File: src/rtl/multicycle_ctrl.sv
// Multicycle RISC-V control FSM with unified-memory handshake and a sticky illegal-opcode flag.
// Optional retirement counter output enabled by defining MULTICYCLE_CTRL_RETIRE_CNT_EN.
module multicycle_ctrl (
  input  logic        clk,
  input  logic        arst,
  input  logic [6:0]  opcode,
  input  logic        mem_ready,
  input  logic        branch_taken,
  output logic        mem_req,
  output logic        mem_we,
  output logic        iord,
  output logic        ir_write,
  output logic        pc_write,
  output logic        reg_write,
  output logic        pc_src,
  output logic        alu_src_a,
  output logic [1:0]  alu_src_b,
  output logic [1:0]  alu_op,
  output logic [1:0]  mem_2_reg,
  output logic        illegal,
  output logic [3:0]  state
`ifdef MULTICYCLE_CTRL_RETIRE_CNT_EN
  ,
  output logic [31:0] retired_cnt
`endif
);

  typedef enum logic [3:0] {
    FETCH    = 4'd0,
    DECODE   = 4'd1,
    EXEC     = 4'd2,
    ALU_WB   = 4'd3,
    MEM_ADDR = 4'd4,
    MEM_RD   = 4'd5,
    MEM_WB   = 4'd6,
    MEM_WR   = 4'd7,
    BRANCH   = 4'd8,
    JUMP     = 4'd9,
    HALT     = 4'd10
  } state_t;

  localparam logic [6:0] OP_R      = 7'b0110011;
  localparam logic [6:0] OP_I      = 7'b0010011;
  localparam logic [6:0] OP_LOAD   = 7'b0000011;
  localparam logic [6:0] OP_STORE  = 7'b0100011;
  localparam logic [6:0] OP_BRANCH = 7'b1100011;
  localparam logic [6:0] OP_JAL    = 7'b1101111;

  state_t state_q, state_d;
  logic   rtype_q, rtype_d;
  logic   illegal_q, illegal_d;

  // R/I distinction is captured in DECODE so EXEC never looks at opcode.
  always_comb begin
    state_d = state_q;
    rtype_d = rtype_q;
    case (state_q)
      FETCH:    if (mem_ready) state_d = DECODE;
      DECODE: begin
        rtype_d = (opcode == OP_R);
        case (opcode)
          OP_R, OP_I:         state_d = EXEC;
          OP_LOAD, OP_STORE:  state_d = MEM_ADDR;
          OP_BRANCH:          state_d = BRANCH;
          OP_JAL:             state_d = JUMP;
          default:            state_d = HALT;
        endcase
      end
      EXEC:     state_d = ALU_WB;
      ALU_WB:   state_d = FETCH;
      MEM_ADDR: begin
        if (opcode == OP_LOAD)       state_d = MEM_RD;
        else if (opcode == OP_STORE) state_d = MEM_WR;
        else                         state_d = HALT;
      end
      MEM_RD:   if (mem_ready) state_d = MEM_WB;
      MEM_WB:   state_d = FETCH;
      MEM_WR:   if (mem_ready) state_d = FETCH;
      BRANCH:   state_d = FETCH;
      JUMP:     state_d = FETCH;
      HALT:     state_d = HALT;
      default:  state_d = HALT;
    endcase
    illegal_d = illegal_q | (state_d == HALT);
  end

  always_ff @(posedge clk or posedge arst) begin
    if (arst) begin
      state_q   <= FETCH;
      rtype_q   <= 1'b0;
      illegal_q <= 1'b0;
    end else begin
      state_q   <= state_d;
      rtype_q   <= rtype_d;
      illegal_q <= illegal_d;
    end
  end

`ifdef MULTICYCLE_CTRL_RETIRE_CNT_EN
  logic        retire;
  logic [31:0] retired_q, retired_d;

  always_comb begin
    retire    = (state_d == FETCH) &&
                (state_q inside {ALU_WB, MEM_WB, MEM_WR, BRANCH, JUMP});
    retired_d = retire ? retired_q + 32'd1 : retired_q;
  end

  always_ff @(posedge clk or posedge arst) begin
    if (arst) retired_q <= 32'd0;
    else      retired_q <= retired_d;
  end

  assign retired_cnt = retired_q;
`endif

  // Strobes are held low while arst is high so an in-flight memory access is dropped at once.
  always_comb begin
    mem_req   = 1'b0;
    mem_we    = 1'b0;
    iord      = 1'b0;
    ir_write  = 1'b0;
    pc_write  = 1'b0;
    reg_write = 1'b0;
    pc_src    = 1'b0;
    alu_src_a = 1'b0;
    alu_src_b = 2'b00;
    alu_op    = 2'b00;
    mem_2_reg = 2'b00;
    if (!arst) begin
      case (state_q)
        FETCH: begin
          mem_req   = 1'b1;
          alu_src_b = 2'b01;
          ir_write  = mem_ready;
          pc_write  = mem_ready;
        end
        DECODE:   alu_src_b = 2'b10;
        EXEC: begin
          alu_src_a = 1'b1;
          alu_src_b = rtype_q ? 2'b00 : 2'b10;
          alu_op    = rtype_q ? 2'b10 : 2'b00;
        end
        ALU_WB:   reg_write = 1'b1;
        MEM_ADDR: begin
          alu_src_a = 1'b1;
          alu_src_b = 2'b10;
        end
        MEM_RD: begin
          mem_req = 1'b1;
          iord    = 1'b1;
        end
        MEM_WB: begin
          reg_write = 1'b1;
          mem_2_reg = 2'b01;
        end
        MEM_WR: begin
          mem_req = 1'b1;
          mem_we  = 1'b1;
          iord    = 1'b1;
        end
        BRANCH: begin
          alu_src_a = 1'b1;
          alu_op    = 2'b01;
          pc_src    = 1'b1;
          pc_write  = branch_taken;
        end
        JUMP: begin
          reg_write = 1'b1;
          mem_2_reg = 2'b10;
          pc_src    = 1'b1;
          pc_write  = 1'b1;
        end
        default: ;
      endcase
    end
  end

  assign illegal = illegal_q;
  assign state   = state_q;

endmodule
File: config.mk
export PLATFORM = ihp-sg13g2
export DESIGN_NAME = multicycle_ctrl
export DESIGN_NICKNAME = d
export VERILOG_FILES = /design/src/rtl/multicycle_ctrl.sv
export SDC_FILE = /design/constraint.sdc
export NUM_CORES = 1
export LEC_CHECK = 0
export ABC_AREA = 1
export ABC_CLOCK_PERIOD_IN_PS = 1000
export BUFFER_PORTS_ARGS = -buffer_cell sg13g2_buf_2
export CAP_MARGIN = 20
export CORE_AREA = 20 20 83 86
export DETAILED_ROUTE_END_ITERATION = 10
export DIE_AREA = 0 0 103 106
export PLACE_DENSITY = 0.56
export SYNTH_ARGS = -nofsm -noshare
export SYNTH_HDL_FRONTEND = slang
export SYNTH_SLANG_ARGS = --single-unit
File: constraint.sdc
create_clock -name clk -period 1 [get_ports clk]
set_input_delay 0.25 -clock clk [delete_from_list [all_inputs] [get_ports clk]]
set_output_delay 0.25 -clock clk [all_outputs]
set_load 0.02 [all_outputs]
==> results of run 1 <==
==> cells by family after synthesis <==
family                 Yosys count  synth area share
flip-flops                       6             0.266
AND/OR/NAND/NOR                 66             0.534
AO/OA/AOI/OAI                    8            0.0705
buffers and inverters           21             0.130
==> metal layers <==
layer	track usage	vias up
Metal5	0	-
Metal4	0	0
Metal3	0.0569	5
Metal2	0.111	357
Metal1	-	446
==> registers in the layout (all words and copies together), names as in the netlist <==
name	cells
illegal	1
rtype_q	1
state	4
==> worst register-to-register path: stages (launching register included) <==
cell	delay, ns
dfrbpq_2	0.21
nor2_2	0.11
nand3_1	0.12
buf_2	0.11
buf_2	0.08
nand2_2	0.04
nor2_2	0.04
nand2_2	0.04
nor2b_2	0.03
nand2_2	0.04
nand2_2	0.05
nand2_2	0.03
==> worst min-delay path by stage <==
| stage | from | to | slack [ns] | cells past startpoint |
|---|---|---|---|---|
| 5_1_grt | opcode[5] | rtype_q | 0.30 | 3 |
| 3_3_place_gp | illegal | illegal | 0.28 | 2 |
| 4_1_cts | opcode[5] | rtype_q | 0.29 | 3 |
| 2_1_floorplan | rtype_q | rtype_q | 0.29 | 2 |
| 6_report | illegal | illegal | 0.29 | 2 |
| 3_5_place_dp | illegal | illegal | 0.28 | 2 |
==> synth_stat cells <==
| library cell | n | area, um2 |
|---|---|---|
| a21oi_1 | 3 | 27.2 |
| a21oi_2 | 1 | 14.5 |
| and2_1 | 1 | 9.07 |
| buf_8 | 1 | 23.6 |
| dfrbpq_1 | 6 | 294 |
| inv_1 | 16 | 87.1 |
| inv_2 | 3 | 21.8 |
| inv_4 | 1 | 10.9 |
| nand2_1 | 17 | 123 |
| nand2_2 | 6 | 65.3 |
| nand2b_1 | 3 | 27.2 |
| nand3_1 | 11 | 99.8 |
| nand3b_1 | 1 | 12.7 |
| nand4_1 | 2 | 21.8 |
| nor2_1 | 12 | 87.1 |
| nor2_2 | 4 | 43.5 |
| nor2b_2 | 3 | 38.1 |
| nor3_1 | 2 | 18.1 |
| nor3_2 | 1 | 16.3 |
| nor4_1 | 1 | 10.9 |
| o21ai_1 | 4 | 36.3 |
| or2_1 | 2 | 18.1 |
==> what timing repair did <==
item | in CTS | in global routing
setup buffers | 9 | 11
pin swaps | 8 | 15
resized for setup | 12 | 22
endpoints found under the hold margin | 0 | 0
setup endpoints to repair | 13 | 16
==> layout make-up <==
| cell class | instances | area [um2] | area share |
|---|---|---|---|
| flip-flops and latches | 6 | 301 | 0.163 |
| repair buffers | 61 | 644 | 0.348 |
| multi-input cells | 74 | 753 | 0.406 |
| inverters | 20 | 127 | 0.0686 |
| clock buffers | 3 | 27.2 | 0.0147 |
==> where the power goes <==
group          total [mW]  internal (mW)  switching (mW)
registers           0.455          0.409          0.0461
clock network       0.112         0.0588          0.0529
logic                1.01          0.494           0.518
==> metrics by stage <==
stage	power, mW	worst slack, ns	std cells
floorplan	0.938	-0.0745	101
global placement	1.18	0.0114	143
detailed placement	1.18	-0.00124	143
CTS	1.40	-0.130	155
global route	1.69	-0.249	164
finish	1.58	-0.173	164
==> impl_metrics.yaml, run 1 <==
outcome:
  violations: "negative setup slack"
  status: "finished with violations"
critical_path:
  cpLargestDelayFamily: "simple AND/OR/NAND/NOR gates"
  worst-setup-path-type: "reg -> out"
  critPathMaxStageDelay_ns: 0.20
  worstPathArrival_ns: 0.92
  endpoint_kind: "output pin"
  r2r-end: "illegal"
  cp_slowest_cell: "dfrbpq_2"
  cp.buffers_inverters: 3
  critical_path.max_fanout: 4
  reg2reg_slack_ns: 0.01
  endpoint: "pc_write"
  timing.rr.start: "state[3]"
  rr_worst_depth: 11
  worstPathRequired_ns: 0.75
  cp.depth: 7
  critPathLaunchType: "flop"
  worstSetupStartpoint: "state[2]"
  path_cells: "buf_1 -> nor3_2 -> inv_2 -> nor2_2 -> o21ai_1 -> nand2b_1 -> buf_2"
timing:
  drv_slew: 0
  fmax_mhz: 853
  finalHoldWorstSlack_ns: 0.292
  setup_viol: 14
  rsz0062_at_grt: "yes"
  tightest_slew_ns: 0.162
  drv_fanout: 0
  relSlewSlack: 0.935
  fin_crit_sh: 1.17
  fin_skew_ns: 0.00100
  fin_ws_ns: -0.173
  min_period_ns: 1.17
  fin_tns_setup_ns: -1.31
  hold_violations: 0
routing:
  highest_layer: "Metal4"
  drt-initial-drc-count: 43
  final_antenna_net_count: 0
  firstDrtPassIters: 4
  wl_um: 3120
  wl_metal3_um: 1300
  drt-metal2-wl_um: 1800
  viasPerCell: 4.93
  metal4_length_um: 16
  wl_per_cell_um: 19.0
  via_count: 808
  drc_errors: 0
layout:
  fin_area_um2: 1850
  layout.nets: 177
  final_core_util: 0.491
  syn2layout_area_growth_pct: 67.4
  final_cell_mix: "buf_2 (33), buf_1 (22), inv_1 (12), nand2_1 (12), nor2_2 (12)"
  drive_gt1_frac: 0.530
  final_common_cell: "buf_2"
  diodes: 0
  fill_cells: 246
logic_synthesis:
  syn_area_per_cell_um2: 11.0
  synth_warnings: 1
  synth_area_um2: 1110
  syn_nets: 112
  yosysUniqueCellTypes: 22
  syn_inst: 101
  seq_area_frac_synth: 0.266
  ys_ff_latch: 6
placement:
  place_area_um2: 1480
  gp_congestion: 0.525
  dp_hpwl_um: 2400
  portBuffers: 29
job:
  maxCapViolations: 0
power_and_ir_drop:
  leakage_nw: 133
  power.density_nw_per_um2: 853
  vdd_drop_max_mv: 4.24
floorplan:
  io-pin-count: 30
  initial_core_util: 0.293
  core_area_um2: 3770
  num_rows: 16
  die_h_um: 106
  die_area_um2: 10900
  fp.dieW_um: 103
  taps: 0
clocking:
  cts.sinks: 6
  numCtsBuffers: 3
  clk_pin_slew_ns: 0.04
  htreeDepth: 1
  ctsLongestPathBuffers: 2
  tritoncts: "done"
  insertion_delay_ns: 0.14
  cts_hold_buf: 0
  ctsRootBufferMaster: "buf_2"
global_route:
  grt_max_degree: 7
  grt_usage: 0.0400
  antenna_found_initial: 0
  grt_pass1_wl_um: 4890
  grt_pass1_vias: 794
  overflow: 0
hold_path:
  worstHoldPathType: "reg -> reg"
Power figures use the tool's default switching activity.
==> run 2: changes to the inputs <==
- ABC_CLOCK_PERIOD_IN_PS: 1000 -> 1100
- clock period: 1 -> 1.1 ns (I/O delays scaled with it)
==> impl_metrics.yaml, run 2 (synthesis gave the netlist of run 1 again) <==
floorplan:
  die_h_um: 106
  num_rows: 16
  initial_core_util: 0.293
  fp.dieW_um: 103
  io-pin-count: 30
  die_area_um2: 10900
  core_area_um2: 3770
  taps: 0
placement:
  place_area_um2: 1440
  gp_congestion: 0.515
  dp_hpwl_um: 2390
  dp_cells: 138
  portBuffers: 29
critical_path:
  crit_top_cell: "nor2_2"
  worstPathRequired_ns: 0.82
  cpLargestDelayFamily: "simple AND/OR/NAND/NOR gates"
  cp.buffers_inverters: 2
  critPathLaunchType: "flop"
  path_cells: "nor2_2 -> buf_1 -> and2_1 -> or2_1 -> a21oi_2 -> nor2_2 -> buf_8"
  endpoint_kind: "output pin"
  cp_slowest_cell: "dfrbpq_2"
  critPathMaxStageDelay_ns: 0.20
  critical_path.max_fanout: 4
  worstPathArrival_ns: 0.92
  worst-setup-path-type: "reg -> out"
layout:
  largest_reg_flops: 4
  final_cell_mix: "buf_2 (31), buf_1 (29), nand2_1 (15)"
  drive_gt1_frac: 0.464
  fill_cells: 239
  stdcell_count: 168
  syn2layout_area_growth_pct: 67.2
  layout.nets: 180
  fin_area_um2: 1850
  final_common_cell: "buf_2"
  diodes: 0
clocking:
  clk_pin_slew_ns: 0.04
  numCtsBuffers: 3
  ctsRootBufferMaster: "buf_2"
  htreeDepth: 1
  tritoncts: "done"
  insertion_delay_ns: 0.14
  cts.sinks: 6
  ctsLongestPathBuffers: 2
  cts_hold_buf: 0
global_route:
  grt_usage: 0.0435
  overflow: 0
  grt_pass1_vias: 828
  antenna_found_initial: 0
  grt_pass1_wl_um: 5230
  grt_max_degree: 7
routing:
  drt-initial-drc-count: 49
  wl_per_cell_um: 19.3
  drc_errors: 0
  firstDrtPassIters: 4
  final_antenna_net_count: 0
  viasPerCell: 4.80
  wl_um: 3240
  via_count: 807
timing:
  relSlewSlack: 0.937
  fmax_mhz: 839
  finalHoldWorstSlack_ns: 0.292
  fin_skew_ns: 0.00221
  min_period_ns: 1.19
  rsz0062_at_grt: "yes"
  drv_fanout: 0
  fin_crit_sh: 1.08
  hold_violations: 0
  drv_slew: 0
  fin_tns_setup_ns: -0.497
  setup_viol: 12
  fin_ws_ns: -0.0921
  tightest_slew_ns: 0.157
hold_path:
  worstHoldPathType: "reg -> reg"
power_and_ir_drop:
  combPwrFrac: 0.629
  power.density_nw_per_um2: 775
  vdd_drop_max_mv: 8.63
  p_clk_frac: 0.079
  seqPwrFrac: 0.292
  leakage_nw: 133
  intPower_uw: 868
  switching_share: 0.395
  p_sw_uw: 566
job:
  maxCapViolations: 0
outcome:
  violations: "negative setup slack"
  status: "finished with violations"
==> run 2: power by group through the flow <==
stage                     clock (mW)  sequential [mW]  combinational (mW)
after floorplan                    0            0.445               0.401
after global placement             0            0.422               0.615
after detailed placement           0            0.422               0.615
after CTS                      0.116            0.413               0.813
after global routing           0.127            0.423               0.993
final                          0.113            0.420               0.902
==> run 2: final timing paths <==
| check | start | to | slack (ns) | cells past startpoint |
|---|---|---|---|---|
| hold / removal | illegal | illegal | 0.29 | 2 |
| setup / recovery | state[2] | alu_src_b[1] | -0.09 | 7 |
| setup reg to reg | state[2] | illegal | -0.01 | 12 |
| hold reg to reg | illegal | illegal | 0.29 | 2 |
| max in group asynchronous | arst | illegal | 0.49 | 3 |
| min in group asynchronous | arst | state[1] | 0.59 | 3 |
==> run 2: area by class of cell <==
type / instances / area, um2 / share of cell area
Sequential cell: 6 / 301 / 0.163
Multi-Input combinational cell: 74 / 733 / 0.396
Clock buffer: 4 / 34.5 / 0.0186
Inverter: 20 / 136 / 0.0735
Timing Repair Buffer: 64 / 646 / 0.349
==> run 2: worst register-to-register path, stage by stage, from the launching register on <==
cell and delay (ns):
dfrbpq_2 0.20, nor2_2 0.09, nand3_1 0.16, inv_2 0.08, buf_2 0.08, buf_1 0.06
buf_1 0.06, buf_1 0.07, nor2_2 0.03, nand3_1 0.05, nor2b_2 0.04, nand2_2 0.03
nand2_2 0.03
==> run 2: repair_timing <==
action	CTS	global route
setup endpoints to repair	11	17
pin swaps	9	7
setup buffers	21	11
gates resized for setup	15	16
==> run 2: layer usage <==
layer | up-vias | global-route usage | wire (um) | share of wire
Metal5 | - | 0 | 0 | 0
Metal2 | 349 | 0.127 | 1970 | 0.61
Metal1 | 450 | - | - | -
Metal3 | 8 | 0.0576 | 1260 | 0.39
Metal4 | 0 | 0 | 15 | 0.0046
==> run 2: per-stage QoR <==
step | worst slack, ns | util | total power [mW]
2_1_floorplan | -0.00862 | - | 0.846
3_3_place_gp | 0.0511 | 0.381 | 1.04
3_5_place_dp | 0.0585 | 0.381 | 1.04
4_1_cts | -0.0759 | 0.452 | 1.34
5_1_grt | -0.164 | 0.490 | 1.54
6_report | -0.0921 | 0.490 | 1.44
==> run 3: changes to the inputs <==
- ABC_CLOCK_PERIOD_IN_PS: 1100 -> 1500
- clock period: 1.1 -> 1.5 ns (I/O delays scaled with it)
==> impl_metrics.yaml, run 3 (synthesis gave the netlist of run 1 again) <==
job:
  maxCapViolations: 0
critical_path:
  worst-setup-path-type: "reg -> out"
  cp.buffers_inverters: 1
  cpLargestDelayFamily: "simple AND/OR/NAND/NOR gates"
  worstPathArrival_ns: 1.02
  critPathLaunchType: "flop"
  worstPathRequired_ns: 1.12
  critPathMaxStageDelay_ns: 0.26
  endpoint_kind: "output pin"
  path_cells: "nor2_2 -> nor2b_2 -> or2_1 -> a21oi_1 -> nor2_1 -> buf_2"
  critical_path.max_fanout: 8
  cp_slowest_cell: "dfrbpq_1"
routing:
  final_antenna_net_count: 0
  wl_per_cell_um: 19.6
  via_count: 690
  drt-initial-drc-count: 38
  viasPerCell: 5.19
  metal4_length_um: 0
  drt-metal2-wl_um: 1420
  firstDrtPassIters: 2
  drc_errors: 0
  wl_metal3_um: 1190
  wl_um: 2610
floorplan:
  num_rows: 16
  die_h_um: 106
  io-pin-count: 30
  fp.dieW_um: 103
  die_area_um2: 10900
  core_area_um2: 3770
  initial_core_util: 0.293
  taps: 0
layout:
  fin_area_um2: 1380
  drive_gt1_frac: 0.383
  diodes: 0
  layout.nets: 146
  fill_cells: 277
  largest_reg_flops: 4
  syn2layout_area_growth_pct: 24.8
  final_common_cell: "buf_2"
  final_cell_mix: "buf_2 (32), nand2_1 (17), inv_1 (16)"
placement:
  portBuffers: 29
  gp_congestion: 0.519
  pre_cts_slack_ns: 0.223
  place_area_um2: 1350
  dp_hpwl_um: 2330
timing:
  drv_slew: 0
  tightest_slew_ns: 0.211
  drv_fanout: 0
  fin_crit_sh: 0.931
  rsz0062_at_grt: "no"
  fin_ws_ns: 0.103
  min_period_ns: 1.40
  hold_violations: 0
  relSlewSlack: 0.916
  fin_tns_setup_ns: 0
  fin_skew_ns: 0.000790
  setup_viol: 0
  fmax_mhz: 716
  finalHoldWorstSlack_ns: 0.289
hold_path:
  worstHoldPathType: "reg -> reg"
global_route:
  grt_usage: 0.0352
  grt_max_degree: 9
  antenna_found_initial: 0
  overflow: 0
  grt_pass1_vias: 774
  grt_pass1_wl_um: 4390
power_and_ir_drop:
  leakage_nw: 150
  power.density_nw_per_um2: 570
  finalPower_uw: 788
  vdd_drop_max_mv: 1.63
clocking:
  insertion_delay_ns: 0.13
  cts_hold_buf: 0
  tritoncts: "done"
  cts.sinks: 6
  clk_pin_slew_ns: 0.03
  htreeDepth: 1
  cts_setup_buffers: 0
  ctsLongestPathBuffers: 2
  cts_resized: 0
  ctsRootBufferMaster: "buf_2"
  numCtsBuffers: 3
outcome:
  status: "finished, final reports clean"
-- run 3: cell types whose count changed in the layout (fill, tap and decap cells not counted), moves of 3 or more --
| cell | before | now |
|---|---|---|
| nor2_1 | 5 | 12 |
| buf_1 | 29 | 1 |
| dfrbpq_2 | 4 | 0 |
| inv_1 | 13 | 16 |
| buf_8 | 8 | 0 |
| dfrbpq_1 | 2 | 6 |
| nor2_2 | 11 | 4 |
-- run 3: path summary, 6_finish.rpt --
kind                                from           end  slack (ns)  depth (start not counted)
worst max-delay path            state[1]  alu_src_b[1]        0.10                          6
worst min-delay path             illegal       illegal        0.29                          2
worst max register to register  state[0]       illegal        0.52                          8
worst min register to register   illegal       illegal        0.29                          2
max in group asynchronous           arst       illegal        0.76                          3
min in group asynchronous           arst      state[2]        0.72                          3
-- run 3: area by class of cell --
type                            count  area, um2  area share
Multi-Input combinational cell     74        670       0.485
Sequential cell                     6        294       0.213
Timing Repair Buffer               30        270       0.196
Inverter                           20        120      0.0867
Clock buffer                        3       27.2      0.0197
-- run 3: metrics by stage --
step,utilization,instances
2_1_floorplan,-,101
5_1_grt,0.366,133
4_1_cts,0.366,133
3_3_place_gp,0.359,130
3_5_place_dp,0.359,130
6_report,0.366,133
-- run 3: tightest hold or removal path, stage by stage, from the launching register on --
cell and delay (ns):
dfrbpq_1 0.18, inv_1 0.04, nand2_2 0.04
-- run 3: power by group --
group / switching, mW / internal (mW) / total [mW]
Sequential: 0.0425 / 0.266 / 0.309
Combinational: 0.248 / 0.162 / 0.410
Clock: 0.0293 / 0.0391 / 0.0686
-- run 3: layer usage --
metal   vias to the layer above  GRT usage  part of all wire
Metal1                      383          -                 -
Metal3                        0     0.0546              0.46
Metal5                        -          0                 0
Metal2                      307     0.0915              0.54
Metal4                        0          0                 0
